===== config.mk =====
export PLATFORM = ihp-sg13g2
export DESIGN_NAME = mult_8bits_seq
export DESIGN_NICKNAME = d
export VERILOG_FILES = /design/src/rtl/mult_8bits_seq.sv
export SDC_FILE = /design/constraint.sdc
export NUM_CORES = 1
export LEC_CHECK = 0
export BUFFER_PORTS_ARGS = -buffer_cell sg13g2_buf_2
export CORE_MARGIN = 20
export CORE_UTILIZATION = 57
export DETAILED_ROUTE_END_ITERATION = 8
export PLACE_DENSITY = 0.82
export SLEW_MARGIN = 10
export SYNTH_ARGS = -nofsm -noshare
export SYNTH_HDL_FRONTEND = slang
export SYNTH_HIERARCHICAL = 1
export SYNTH_SLANG_ARGS = --single-unit

===== constraint.sdc =====
create_clock -name clk -period 1.55 [get_ports clk]
set_clock_uncertainty 0.05 [all_clocks]
set_input_delay 0.2325 -clock clk [delete_from_list [all_inputs] [get_ports clk]]
set_output_delay 0.2325 -clock clk [all_outputs]
set_load 0.005 [all_outputs]

===== src/rtl/mult_8bits_seq.sv =====
// Sequential 8x8 unsigned shift-add multiplier with a start/busy/done handshake.
// One ripple-carry adder is reused across eight add/shift steps to form the 16-bit product.

module adder_8bits (
    input  logic [7:0] A,
    input  logic [7:0] B,
    input  logic       Cin,
    output logic [7:0] S,
    output logic       Cout
);

    logic [8:0] carry;

    assign carry[0] = Cin;

    genvar i;
    generate
        for (i = 0; i < 8; i++) begin : g_fa
            assign S[i]       = A[i] ^ B[i] ^ carry[i];
            assign carry[i+1] = (A[i] & B[i]) | (carry[i] & (A[i] ^ B[i]));
        end
    endgenerate

    assign Cout = carry[8];

endmodule

module mult_8bits_seq (
    input  logic        clk,
    input  logic        rst_n,
    input  logic        start,
    input  logic [7:0]  A,
    input  logic [7:0]  B,
    output logic [15:0] P,
    output logic        busy,
    output logic        done
);

    // state | meaning
    // IDLE  | waiting for start; P holds last result
    // RUN   | one add/shift step per clock, 8 steps total
    // DONE  | one-cycle result pulse, then back to IDLE
    localparam logic [1:0] IDLE = 2'd0;
    localparam logic [1:0] RUN  = 2'd1;
    localparam logic [1:0] DONE = 2'd2;

    logic [1:0]  state;
    logic [7:0]  m;
    logic [7:0]  acc;
    logic [7:0]  q;
    logic [2:0]  cnt;
    logic [7:0]  addend;
    logic [7:0]  sum;
    logic        cout;
    logic [15:0] shifted;

    assign addend = q[0] ? m : 8'h00;

    adder_8bits u_adder (
        .A    (acc),
        .B    (addend),
        .Cin  (1'b0),
        .S    (sum),
        .Cout (cout)
    );

    // 17-bit {cout, sum, q} shifted right by one; the dropped bit is q[0]
    assign shifted = {cout, sum, q[7:1]};

    always_ff @(posedge clk or negedge rst_n) begin
        if (!rst_n) begin
            state <= IDLE;
            m     <= 8'h00;
            acc   <= 8'h00;
            q     <= 8'h00;
            cnt   <= 3'd0;
            P     <= 16'h0000;
        end else begin
            case (state)
                IDLE: begin
                    if (start) begin
                        m     <= A;
                        q     <= B;
                        acc   <= 8'h00;
                        cnt   <= 3'd0;
                        state <= RUN;
                    end
                end
                RUN: begin
                    acc <= shifted[15:8];
                    q   <= shifted[7:0];
                    cnt <= cnt + 3'd1;
                    if (cnt == 3'd7) begin
                        P     <= shifted;
                        state <= DONE;
                    end
                end
                DONE: begin
                    state <= IDLE;
                end
                default: begin
                    state <= IDLE;
                end
            endcase
        end
    end

    assign busy = (state == RUN);
    assign done = (state == DONE);

endmodule


# Word-level counts from Yosys, hierarchy flattened

Cells that the tools add are included.
W data, S select, Z words.

Bits in registers: 45
Bits in latches: 0
Bits in writable memories: 0
ROM bits: 0
Output and inout port bits: 18
Logic and storage cells: 65
Memories kept: 0

$add $sub $neg: 1
Multiply operators: 0
Div/mod/pow operators: 0
Order comparisons: 0
Eq/ne operators: 5
Shift operators: 0
Mux-type cells: 10
Bitwise operators: 37
Reduce and logical (&&, ||, !) cells: 6

Operator list:

| kind                  | number |
|---|---|
| $pmux W8 S2           | 2 |
| $mux W8               | 3 |
| $and A1 B1 Y1         | 15 |
| $xor A1 B1 Y1         | 15 |
| $reduce_and A2 Y1     | 4 |
| $or A1 B1 Y1          | 7 |
| $pmux W3 S2           | 1 |
| $mux W2               | 2 |
| $pmux W2 S2           | 1 |
| $add A3 B1 Y3 const B | 1 |
| $eq A3 B3 Y1 const B  | 1 |
| $mux W3               | 1 |
| $eq A2 B1 Y1 const B  | 1 |
| $eq A2 B2 Y1 const B  | 1 |
| $logic_not A2 Y1      | 1 |
| $ne A2 B1 Y1 const B  | 1 |
| $ne A2 B2 Y1 const B  | 1 |
| $reduce_bool A2 Y1    | 1 |

# Longest topological paths before layout

Gate-level depths: netlist (run 1).

Depth in word-level cells: 17
Mapped depth: 9

# Modules after synthesis

Netlist (run 1), hierarchy kept.

By module, submodules not included:

| module         | instances | cells each | area each (µm²) | seq. area each (µm²) |
|---|---|---|---|---|
| mult_8bits_seq | 1         | 140        | 3500.0          | 2204.5 |
| adder_8bits    | 1         | 70         | 736.6           | 0.0 |

# Worst setup path after synthesis (run 1)

Ideal clock, no wire load.

Path kind: flip-flop to flip-flop
Start: reg q[0]
End: reg acc[6]
Arrival time: 1240 ps
Required time: 1381 ps
Setup slack: 141 ps
Cell stages (with the launch flop): 10
Cell sequence: dfrbpq_1 -> and2_1 -> buf_8 -> nor3_2 -> or4_1 -> a22oi_1 -> o21ai_1 -> xnor2_1 -> and2_1 -> a21o_1

Elaborated cells between the ends (all ways): 29
Those cells by class: mux (2); bitwise (27)

RTL lines:

| what                   | RTL line | text |
|---|---|---|
| start, declared        | 50       | `logic [7:0] q;` |
| start signal, assigned | 91       | `q <= shifted[7:0];` |
| $mux W8 *              | 57       | `assign addend = q[0] ? m : 8'h00;` |
| net addend[2]          | 52       | `logic [7:0] addend;` |
| $xor A1 B1 Y1          | 20       | `assign carry[i+1] = (A[i] & B[i]) \| (carry[i] & (A[i] ^ B[i]));` |
| $and A1 B1 Y1          | 20       |  |
| $or A1 B1 Y1 *         | 20       |  |
| $and A1 B1 Y1 *        | 20       |  |
| $or A1 B1 Y1 *         | 20       |  |
| $and A1 B1 Y1 *        | 20       |  |
| $or A1 B1 Y1 *         | 20       |  |
| $and A1 B1 Y1 *        | 20       |  |
| $or A1 B1 Y1 *         | 20       |  |
| $and A1 B1 Y1 *        | 20       |  |
| $or A1 B1 Y1 *         | 20       |  |
| $xor A1 B1 Y1 *        | 19       | `assign S[i] = A[i] ^ B[i] ^ carry[i];` |
| net sum[7]             | 53       | `logic [7:0] sum;` |
| $pmux W8 S2 *          | 79       | `case (state)` |
| end signal, assigned   | 90       | `acc <= shifted[15:8];` |
| end, declared          | 49       | `logic [7:0] acc;` |

The timed path passes the listed nets; every way through them passes the cells marked *.
A chain may end at the register's enable or synchronous reset.

# Worst setup path in the final report (run 1)

Start: reg q[0]
End: reg acc[6]

Elaborated cells between the ends (all ways): 29
Those cells by class: mux (2); bitwise (27)

RTL lines:

| what            | RTL line |
|---|---|
| $mux W8 *       | 57 |
| net addend[3]   | 52 |
| $xor A1 B1 Y1   | 20 |
| $and A1 B1 Y1   | 20 |
| $or A1 B1 Y1 *  | 20 |
| $and A1 B1 Y1 * | 20 |
| $or A1 B1 Y1 *  | 20 |
| $and A1 B1 Y1 * | 20 |
| $or A1 B1 Y1 *  | 20 |
| $and A1 B1 Y1 * | 20 |
| $or A1 B1 Y1 *  | 20 |
| $xor A1 B1 Y1 * | 19 |
| net sum[7]      | 53 |
| $pmux W8 S2 *   | 79 |

Marked as above.

==> key figures, run 1 <==
Synth
  – Fraction of post-synthesis cell area in the top cell type by area: 52.0%
  – Part of the Yosys area used for sequential elements: between 50% and 60%
  – Cell type contributing the most total cell area after synthesis: sg13g2_dfrbpq_1
  – Leading cell types by count after synthesis: sg13g2_dfrbpq_1, sg13g2_mux2_1, sg13g2_and2_1
  – Yosys warning count: 4
  – Netlist area before placement: 0.00424 sq mm
  – Yosys cell types: 32
  – Mapped Cells: between 200 and 250
  – Area contributors post-synth: sg13g2_dfrbpq_1, sg13g2_mux2_1, sg13g2_xnor2_1
  – Most frequent cell after synthesis: sg13g2_dfrbpq_1
  – Seq cells post-synth: 45
  – Post-Syn Area per Cell: 20.2 sq um
  – Dominant register cell in the synthesized netlist: sg13g2_dfrbpq_1

Run status
  – Outcome: finished, final reports clean

Timing
  – Share of the clock period used by the worst path: 95.4%
  – Slew @ Worst Pin: 0.334 ns
  – Worst rel slew slack: 86.7%
  – F_max: ~680 MHz
  – Min cycle time layout: 1.48 ns
  – Unrepaired setup endpoints after global routing: no
  – Final-report setup violation count: 0
  – Setup TNS: 0 ns
  – Final hold slack: 0.138 ns
  – Count of endpoints failing hold in the final timing report: 0
  – Max-fanout violation count: 0
  – Number of max-slew violations in the final report: 0

Floorplanning
  – Row count: 22
  – I/O pin count: 37
  – Number of tapcells: 0
  – CORE AREA: around 0.0071 sq mm
  – Die X-Extent: 126 microns
  – Die Footprint: around 0.016 sq mm
  – Initial Utilization: about three fifths
  – Vertical die dimension: 126 microns

Global routing
  – Total grt overflow: 0
  – Antenna violations before repair: 0
  – First-pass GRT wire length: 10.9 mm
  – Maximum number of pins on one net before global-route repair: 9
  – Via count of the first global-routing pass: about 1,700
  – Total Routing Usage GR: between 6 and 7%

Setup path
  – Critical path's slowest cell: sg13g2_dfrbpq_1
  – Largest stage delay on the critical path: approximately 0.22 ns
  – Kind of capture point of the worst setup path: flip-flop
  – Biggest fanout along the worst timing path: 6
  – Launching element of the worst setup path: q[0]$_DFFE_PN0P_
  – Kind of start point of the critical path: flip-flop
  – Series of cell instances along the critical path: and2_1 -> buf_1 -> a22oi_1 -> and3_1 -> a22oi_1 -> buf_2 -> o21ai_1 -> xnor2_1 -> and2_1 -> a21o_1
  – Data required time of the critical path: approximately 1.6 ns
  – Worst r2r src: q[0]$_DFFE_PN0P_
  – Crit path DAT: 1.55 ns
  – Class of the most critical setup path: flip-flop to flip-flop

Routing
  – Metal3 layer wire length in the routed design: around 2.7 mm
  – Metal4 layer wire length in the routed design: around 110 microns
  – DRT Metal2 WL: 4.06 mm
  – DRC marker count from the first detailed-route iteration: 74
  – Drt first pass iters: 4
  – Count of unresolved DRC violations after routing: 0
  – Detailed Route WL: 6.88 mm
  – Drt via density: 5.80
  – Residual antenna-violating net count after detailed routing: 0
  – Per-cell routed wire length: roughly 25 microns
  – Via count: 1,577

Run
  – MaxCap Viol Count: 0

Clocking
  – Clock Path Buffers: 2
  – Count of H-tree levels built during CTS: 3
  – Number of CTS-inserted buffers: 9
  – Num Clock Sinks: 45
  – TritonCTS clock tree: done
  – Clock root cell: sg13g2_buf_4
  – Clock latency of the later-clocked register in the worst-skew pair: ~0.23 ns
  – Clock transition at the registers of the reported paths: 0.04 ns
  – Total of cells resized after clock tree synthesis: 0

Final layout
  – Number of nets in the layout: 290
  – Number of diodes: 0
  – Synth-to-layout area growth: 13.1%
  – Proportion of layout cells with a drive suffix above 1: 23.9%

Power
  – Largest vdd supply drop: 0.00945 V
  – Leakage power: roughly 170 nW
  – Total power after layout: just under 5 mW
  – Power per unit of standard cell area: around 1000 mW/mm^2

Placed design
  – Half-perimeter wire length after placement: 5.38 mm
  – Routability Congestion: between 0.4 and 0.5
  – Total of buffers placed on input and output ports: 36

Hold path
  – Start point of the worst hold path: A[7]
  – Min-Delay Path Class: input port to flip-flop
power by group:
part,switching (mW),internal (mW)
combinational,0.757,1.04
clock,0.245,0.219
sequential,0.260,2.33
worst max-delay path: cells and delay by family (launching register included):
family	cells	cell delay, ns
and+or+nand+nor	3	0.37
AOI/OAI and AO/OA	4	0.36
buffers and inverters	2	0.24
DFF	1	0.22
xor gates and xnor gates	1	0.12
flip-flops by register name (all words and copies together), names as in the netlist:
register and count:
state 2, q 8, cnt 3, m 8, acc 8, P 16
cell families (layout without fill, tap and decap cells):
| group | Yosys count | in the layout | share of synthesized area [%] |
|---|---|---|---|
| flops | 45 | 45 | 52.0 |
| compound gates | 27 | 27 | 6.89 |
| simple gates | 66 | 66 | 14.3 |
| buf+inv | 14 | 74 | 3.21 |
| xor+xnor | 15 | 15 | 5.14 |
| mux | 42 | 42 | 18.3 |
| other cells | 1 | 3 | 0.171 |
layout make-up:
class | count | area (sq um)
Fill cell | 346 | 2360
Sequential cell | 45 | 2200
Multi-Input combinational cell | 150 | 1890
Timing Repair Buffer | 56 | 484
Clock buffer | 9 | 131
Inverter | 6 | 43.5
Tie cell | 3 | 21.8
Clock inverter | 3 | 16.3
cells in the final DEF, fill, tap and decap left out, types with 3 or more instances in the layout:
master	netlist	layout
sg13g2_buf_2	1	43
sg13g2_and2_1	19	19
sg13g2_nor2b_1	5	5
sg13g2_nor2_1	13	13
sg13g2_or2_1	3	3
sg13g2_buf_4	0	9
sg13g2_dfrbpq_1	45	45
sg13g2_a21o_1	9	9
sg13g2_buf_1	5	13
sg13g2_mux2_2	7	7
sg13g2_nand2_1	6	6
sg13g2_inv_1	4	7
sg13g2_xnor2_1	13	13
sg13g2_o21ai_1	10	10
sg13g2_mux2_1	35	35
sg13g2_nor3_1	9	9
sg13g2_tielo	1	3
sg13g2_a21oi_1	4	4
per-stage QoR:
stage	util (%)	instances	instance area [sq um]	setup slack, ns
floorplan	-	212	4250	0.141
global placement	64.9	259	4630	0.0920
detailed placement	64.9	259	4630	0.00730
CTS	66.9	271	4780	0.00179
global route	67.0	272	4790	0.00574
finish	67.0	272	4790	0.0708
final timing paths:
| kind | slack (ns) | cells after the start | to |
|---|---|---|---|
| worst max register to register | 0.07 | 10 | acc[6]$_DFFE_PN0P_ |
| min in group asynchronous | 0.17 | 1 | P[11]$_DFFE_PN0P_ |
| worst max-delay path | 0.07 | 10 | acc[6]$_DFFE_PN0P_ |
| worst min-delay path | 0.14 | 2 | m[7]$_DFFE_PN0P_ |
| worst min register to register | 0.27 | 1 | P[8]$_DFFE_PN0P_ |
| max in group asynchronous | 0.87 | 3 | state[0]$_DFFE_PN0P_ |
routing by layer:
metal   track usage [%]  part of all wire (%)
Metal5                0                     0
Metal4                0                   1.6
Metal3             9.07                    39
Metal2             17.4                    59
timing repair:
item,4_1_cts,5_1_grt
hold buffers,0,0
setup endpoints to repair,0,7
setup buffers,0,1
Power figures use the tool's default switching activity.
==> run 2: changes to the inputs <==
Clock period 1.55 ns to 1.7 ns, I/O delays scaled along.
==> run 2 against run 1 <==
  * Cell area is 0.61% lower
  * Global-route usage is 0.23 points lower
  * Critical path depth decreased by 1
  * Power is 9.4% lower
  * Largest cell class unchanged
  * Highest routed layer unchanged
==> key figures, run 2 (synthesis gave the netlist of run 1 again) <==
Clocking
  – Clock root cell: sg13g2_buf_4 (unchanged)
  – Number of CTS-inserted buffers: 9 (unchanged)
  – TritonCTS clock tree: done (unchanged)
  – Clock transition at the registers of the reported paths: 0.05 ns (was 0.04 ns)
  – Clock latency of the later-clocked register in the worst-skew pair: 0.22 ns (was 0.23 ns)
  – Clock Path Buffers: 2 (unchanged)
  – CTS hold repair buffers: 0 (unchanged)
  – Num Clock Sinks: 45 (unchanged)
  – Count of H-tree levels built during CTS: 3 (unchanged)

Final layout
  – Most frequent cells in the layout: sg13g2_dfrbpq_1, sg13g2_buf_2, sg13g2_mux2_1 (unchanged)
  – Number of non-filler instances in the completed layout: 269 (was 272)
  – Largest register FFs: 16 (unchanged)
  – Fillcell total: 350 (was 346)
  – FF/Latch Area: 0.00220 sq mm (unchanged)
  – Multi-input gate area in the final layout: 0.00189 sq mm (unchanged)
  – Register with the highest flop count: P (unchanged)
  – Proportion of layout cells with a drive suffix above 1: 22.7% (was 23.9%)
  – Most common cell after layout, fill and taps aside: sg13g2_dfrbpq_1 (unchanged)
  – Number of nets in the layout: 287 (was 290)
  – Synth-to-layout area growth: 12.4% (was 13.1%)
  – Number of diodes: 0 (unchanged)
  – Final Instance Area: 0.00476 sq mm (was 0.00479 sq mm)

Timing
  – Unrepaired setup endpoints after global routing: no (unchanged)
  – Setup TNS: 0 ns (unchanged)
  – Worst rel slew slack: 90.0% (was 86.7%)
  – Final hold slack: 0.169 ns (was 0.138 ns)
  – Share of the clock period used by the worst path: 88.9% (was 95.4%)
  – Min cycle time layout: 1.51 ns (was 1.48 ns)
  – Number of max-slew violations in the final report: 0 (unchanged)
  – F_max: 662 MHz (was 676 MHz)
  – Final-report setup violation count: 0 (unchanged)
  – Slew @ Worst Pin: 0.252 ns (was 0.334 ns)
  – Count of endpoints failing hold in the final timing report: 0 (unchanged)
  – Max-fanout violation count: 0 (unchanged)
  – Final setup margin: 0.189 ns (was 0.0708 ns)

Routing
  – Residual antenna-violating net count after detailed routing: 0 (unchanged)
  – DRC marker count from the first detailed-route iteration: 61 (was 74)
  – Drt first pass iters: 4 (unchanged)
  – Drt via density: 5.92 (was 5.80)
  – Detailed Route WL: 6.70 mm (was 6.88 mm)
  – Per-cell routed wire length: 24.9 microns (was 25.3 microns)
  – Via count: 1,593 (was 1,577)
  – Count of unresolved DRC violations after routing: 0 (unchanged)

Setup path
  – Data required time of the critical path: 1.76 ns (was 1.62 ns)
  – Crit path DAT: 1.57 ns (was 1.55 ns)
  – Kind of start point of the critical path: flip-flop (unchanged)
  – Class of the most critical setup path: flip-flop to flip-flop (unchanged)
  – Kind of capture point of the worst setup path: flip-flop (unchanged)
  – Biggest fanout along the worst timing path: 8 (was 6)
  – Number of cells on the worst reg-to-reg path: 9 (was 10)

Floorplanning
  – Die Footprint: 0.0159 sq mm (unchanged)
  – I/O pin count: 37 (unchanged)
  – Vertical die dimension: 126 microns (unchanged)
  – Initial Utilization: 59.3% (unchanged)
  – Row count: 22 (unchanged)
  – Die X-Extent: 126 microns (unchanged)
  – CORE AREA: 0.00715 sq mm (unchanged)
  – Number of tapcells: 0 (unchanged)

Power
  – Share of total power in combinational logic: 36.6% (was 37.1%)
  – Leakage power: 177 nW (was 174 nW)
  – Fraction of power spent switching nets: 25.9% (was 26.0%)
  – Part of the power in the clock network: 9.5% (was 9.6%)
  – Sequential share of power: 53.8% (was 53.3%)
  – Largest vdd supply drop: 0.00506 V (was 0.00945 V)
  – Power spent charging and discharging nets: 1.14 mW (was 1.26 mW)
  – Internal portion of total power: 3.26 mW (was 3.59 mW)
  – Power per unit of standard cell area: 922 mW/mm^2 (was 1010 mW/mm^2)

Placed design
  – Routability Congestion: 0.483 (was 0.485)
  – Setup slack after placement: 0.113 ns (was 0.00730 ns)
  – Total of buffers placed on input and output ports: 36 (unchanged)
  – Placed cell count: 255 (was 259)
  – Half-perimeter wire length after placement: 5.24 mm (was 5.38 mm)
  – Post-placement cell area: 0.00460 sq mm (was 0.00463 sq mm)

Global routing
  – Total Routing Usage GR: 6.11% (was 6.34%)
  – Maximum number of pins on one net before global-route repair: 9 (unchanged)
  – Via count of the first global-routing pass: 1,677 (was 1,689)
  – Antenna violations before repair: 0 (unchanged)
  – Total grt overflow: 0 (unchanged)
  – First-pass GRT wire length: 10.7 mm (was 10.9 mm)

Hold path
  – Min-Delay Path Class: input port to flip-flop (unchanged)
  – Hold path cells: 2 (unchanged)

Run
  – MaxCap Viol Count: 0 (unchanged)

Run status
  – Outcome: finished, final reports clean (unchanged)
## run 2: cell types whose count changed in the layout (fill, tap and decap cells not counted)
cell | previous run | this run
sg13g2_buf_2 | 43 | 39
sg13g2_buf_1 | 13 | 14
## run 2: critical path, cell delays in order (launching register included)
cell and delay, ns:
sg13g2_dfrbpq_1 0.24, sg13g2_and2_1 0.22, sg13g2_nor3_2 0.08, sg13g2_or4_1 0.22, sg13g2_a22oi_1 0.08, sg13g2_buf_2 0.13, sg13g2_o21ai_1 0.08, sg13g2_xnor2_1 0.12
sg13g2_and2_1 0.08, sg13g2_a21o_1 0.10
## run 2: stage by stage
| stage | power [mW] | util [%] |
|---|---|---|
| 2_1_floorplan | 3.59 | - |
| 3_3_place_gp | 3.93 | 64.3 |
| 3_5_place_dp | 3.99 | 64.3 |
| 4_1_cts | 4.42 | 66.4 |
| 5_1_grt | 4.64 | 66.6 |
| 6_report | 4.39 | 66.6 |
## run 2: final timing paths
path                                      endpoint              start  slack, ns
worst max-delay path            acc[6]$_DFFE_PN0P_   q[0]$_DFFE_PN0P_       0.19
worst min register to register   P[11]$_DFFE_PN0P_  P[11]$_DFFE_PN0P_       0.27
min in group asynchronous        P[12]$_DFFE_PN0P_              rst_n       0.23
worst max register to register  acc[6]$_DFFE_PN0P_   q[0]$_DFFE_PN0P_       0.19
worst min-delay path              m[6]$_DFFE_PN0P_               A[6]       0.17
max in group asynchronous         m[7]$_DFFE_PN0P_              rst_n       0.89
## run 2: power groups by stage
| stage | sequential, mW | combinational (mW) | clock (mW) |
|---|---|---|---|
| final | 2.36 | 1.61 | 0.418 |
| after CTS | 2.37 | 1.61 | 0.431 |
| after floorplan | 2.32 | 1.27 | 0 |
| after detailed placement | 2.39 | 1.60 | 0 |
| after global placement | 2.37 | 1.56 | 0 |
| after global routing | 2.41 | 1.77 | 0.462 |
## run 2: routing by layer
layer	up-vias	global-route usage, %	routed length (microns)
Metal5	-	0	0
Metal4	0	0	57
Metal3	11	8.85	2680
Metal2	708	16.6	3970
Metal1	874	-	-
## run 2: timing repair
| item | 4_1_cts | 5_1_grt |
|---|---|---|
| setup endpoints to repair | 0 | 3 |
| setup buffers | 0 | 2 |
| gates resized for setup | 0 | 0 |
## run 2: layout make-up
class / instances / share of cell area, %
Multi-Input combinational cell: 150 / 39.7
Clock inverter: 3 / 0.343
Sequential cell: 45 / 46.3
Timing Repair Buffer: 53 / 9.57
Tie cell: 3 / 0.457
Inverter: 6 / 0.915
Clock buffer: 9 / 2.74
==> run 3: changes to the inputs <==
Settings changed: CELL_PAD_IN_SITES_DETAIL_PLACEMENT set to 0, CELL_PAD_IN_SITES_GLOBAL_PLACEMENT set to 1, CORE_UTILIZATION 57 to 47, PLACE_DENSITY 0.82 to unset, PLACE_DENSITY_LB_ADDON set to 0.1.
==> run 3 against run 2 <==
  * Cell count stayed put
  * Critical endpoint is now acc[5]$_DFFE_PN0P_
  * Fmax hardly changed
  * Sequential power hardly changed
  * Critical path depth is 1 higher
  * Cell area stayed put
  * Clock-buffer cell count stayed put
  * Wire length is 1.2% higher
  * Sequential cell count stayed put
  * Highest routed layer unchanged
  * Largest power group unchanged
==> key figures, run 3 (synthesis gave the netlist of run 1 again) <==
Setup path
  – Kind of capture point of the worst setup path: flip-flop (unchanged)
  – End point of the critical path: acc[5]$_DFFE_PN0P_ (was acc[6]$_DFFE_PN0P_)
  – Worst r2r src: q[0]$_DFFE_PN0P_ (unchanged)
  – Data required time of the critical path: 1.77 ns (was 1.76 ns)
  – Register-to-register path setup slack: 0.19 ns (about the same)
  – Largest stage delay on the critical path: 0.25 ns (was 0.24 ns)
  – Capturing point of the worst reg2reg path: acc[5]$_DFFE_PN0P_ (was acc[6]$_DFFE_PN0P_)
  – Cell repeated most along the worst path: sg13g2_and2_1 (unchanged)
  – Class of the most critical setup path: flip-flop to flip-flop (unchanged)
  – Launching element of the worst setup path: q[0]$_DFFE_PN0P_ (unchanged)
  – Crit path DAT: 1.58 ns (was 1.57 ns)
  – Critical path's slowest cell: sg13g2_dfrbpq_1 (unchanged)
  – Top cell family by delay on the critical path: simple AND/OR/NAND/NOR gates (unchanged)
  – Series of cell instances along the critical path: and2_1 -> nor2_1 -> or4_1 -> a22oi_1 -> buf_2 -> buf_1 -> o21ai_1 -> and3_1 -> and2_1 -> a21o_1 (was and2_1 -> nor3_2 -> or4_1 -> a22oi_1 -> buf_2 -> o21ai_1 -> xnor2_1 -> and2_1 -> a21o_1)
  – Kind of start point of the critical path: flip-flop (unchanged)
  – Number of cells on the worst reg-to-reg path: 10 (was 9)
  – Critical path depth: 10 (was 9)
  – Crit path buffers/inverters: 2 (was 1)
  – Biggest fanout along the worst timing path: 7 (was 8)

Global routing
  – Via count of the first global-routing pass: 1,713 (was 1,677)
  – Total Routing Usage GR: 5.48% (was 6.11%)
  – Antenna violations before repair: 0 (unchanged)
  – Maximum number of pins on one net before global-route repair: 9 (unchanged)
  – Total grt overflow: 0 (unchanged)
  – First-pass GRT wire length: 10.7 mm (about the same)

Power
  – Share of total power in combinational logic: 36.4% (was 36.6%)
  – Part of the power in the clock network: 9.9% (was 9.5%)
  – Sequential share of power: 53.7% (was 53.8%)
  – Power per unit of standard cell area: 921 mW/mm^2 (was 922 mW/mm^2)
  – Largest vdd supply drop: 0.0104 V (was 0.00506 V)
  – Leakage power: 264 nW (was 177 nW)
  – Total power after layout: 4.39 mW (about the same)
  – Fraction of power spent switching nets: 25.8% (was 25.9%)
  – Internal portion of total power: 3.26 mW (about the same)
  – Power spent charging and discharging nets: 1.13 mW (was 1.14 mW)

Final layout
  – Most frequent cells in the layout: sg13g2_dfrbpq_1, sg13g2_buf_2, sg13g2_mux2_1 (unchanged)
  – Number of nets in the layout: 287 (unchanged)
  – Synth-to-layout area growth: 12.4% (unchanged)
  – Number of diodes: 0 (unchanged)
  – Most common cell after layout, fill and taps aside: sg13g2_dfrbpq_1 (unchanged)
  – Register with the highest flop count: P (unchanged)
  – Largest register FFs: 16 (unchanged)
  – Proportion of layout cells with a drive suffix above 1: 22.7% (unchanged)

Routing
  – Drt via density: 5.88 (was 5.92)
  – Per-cell routed wire length: 25.2 microns (was 24.9 microns)
  – Residual antenna-violating net count after detailed routing: 0 (unchanged)
  – Metal3 layer wire length in the routed design: 3.27 mm (was 2.68 mm)
  – Via count: 1,581 (was 1,593)
  – Metal4 layer wire length in the routed design: 40 microns (was 57 microns)
  – Drt first pass iters: 4 (unchanged)
  – DRT Metal2 WL: 3.47 mm (was 3.97 mm)
  – DRC marker count from the first detailed-route iteration: 82 (was 61)
  – Count of unresolved DRC violations after routing: 0 (unchanged)
  – Detailed Route WL: 6.79 mm (was 6.70 mm)

Hold path
  – Min-Delay Path Class: input port to flip-flop (unchanged)

Timing
  – Slew @ Worst Pin: 0.369 ns (was 0.252 ns)
  – Min cycle time layout: 1.51 ns (about the same)
  – Unrepaired setup endpoints after global routing: no (unchanged)
  – Setup TNS: 0 ns (unchanged)
  – Worst rel slew slack: 85.3% (was 90.0%)
  – Share of the clock period used by the worst path: 88.9% (about the same)
  – F_max: 662 MHz (about the same)
  – Count of endpoints failing hold in the final timing report: 0 (unchanged)
  – Number of max-slew violations in the final report: 0 (unchanged)
  – Final-report setup violation count: 0 (unchanged)
  – Max-fanout violation count: 0 (unchanged)

Run
  – MaxCap Viol Count: 0 (unchanged)

Floorplanning
  – Initial Utilization: 49.4% (was 59.3%)
  – CORE AREA: 0.00858 sq mm (was 0.00715 sq mm)
  – I/O pin count: 37 (unchanged)
  – Die X-Extent: 135 microns (was 126 microns)
  – Die Footprint: 0.0182 sq mm (was 0.0159 sq mm)
  – Vertical die dimension: 135 microns (was 126 microns)
  – Number of tapcells: 0 (unchanged)
  – Row count: 24 (was 22)

Placed design
  – Total of buffers placed on input and output ports: 36 (unchanged)
  – Routability Congestion: 0.499 (was 0.483)
  – Half-perimeter wire length after placement: 5.16 mm (was 5.24 mm)

Clocking
  – Num Clock Sinks: 45 (unchanged)
  – Count of H-tree levels built during CTS: 3 (unchanged)
  – TritonCTS clock tree: done (unchanged)
  – Clock transition at the registers of the reported paths: 0.05 ns (about the same)
  – Clock Path Buffers: 2 (unchanged)
  – Total of cells resized after clock tree synthesis: 0 (unchanged)
  – Number of CTS-inserted buffers: 9 (unchanged)
  – Clock latency of the later-clocked register in the worst-skew pair: 0.23 ns (was 0.22 ns)
  – Clock root cell: sg13g2_buf_4 (unchanged)

Run status
  – Outcome: finished, final reports clean (unchanged)
==> run 3: layer usage <==
metal | share of wire (%) | track usage [%] | vias up
Metal2 | 51 | 13.2 | 701
Metal3 | 48 | 9.17 | 10
Metal4 | 0.59 | 0 | 0
Metal5 | 0 | 0 | -
Metal1 | - | - | 870
==> run 3: power groups by stage <==
| stage | clock (mW) | sequential [mW] | combinational [mW] |
|---|---|---|---|
| after CTS | 0.451 | 2.37 | 1.62 |
| after floorplan | 0 | 2.32 | 1.27 |
| final | 0.435 | 2.35 | 1.60 |
| after global placement | 0 | 2.39 | 1.59 |
| after global routing | 0.494 | 2.40 | 1.76 |
| after detailed placement | 0 | 2.38 | 1.61 |
==> run 3: worst min-delay path by stage <==
stage                                 from               end  slack (ns)  cells past startpoint
after floorplan           m[0]$_DFFE_PN0P_  m[0]$_DFFE_PN0P_        0.25                      1
after global placement    P[7]$_DFFE_PN0P_  P[7]$_DFFE_PN0P_        0.26                      1
after detailed placement  m[7]$_DFFE_PN0P_  m[7]$_DFFE_PN0P_        0.26                      1
after CTS                             A[2]  m[2]$_DFFE_PN0P_        0.15                      2
after global routing                  A[3]  m[3]$_DFFE_PN0P_        0.13                      2
final                                 A[2]  m[2]$_DFFE_PN0P_        0.16                      2
==> run 3: through the flow <==
step	hold slack, ns	std cells	area (sq um)	util, %	setup slack (ns)
after detailed placement	0.260	255	4600	53.6	0.105
after floorplan	0.248	212	4250	-	0.291
final	0.160	269	4760	55.5	0.189
after global routing	0.132	269	4760	55.5	0.103
after CTS	0.147	267	4740	55.3	0.0791
after global placement	0.258	255	4600	53.6	0.166
==> run 3: layout make-up <==
cell class	instances	area, sq um
multi-input combinational	150	1890
clock inverter	3	16.3
clock buffer	9	131
tie	3	21.8
fill	472	3820
timing repair buffer	53	455
inverter	6	43.5
sequential	45	2200
==> run 3: repair_timing <==
item / in CTS / in global routing
setup buffers: 0 / 2
hold endpoints to repair: 0 / 0
hold buffers: 0 / 0
endpoints found under the setup margin: 0 / 3
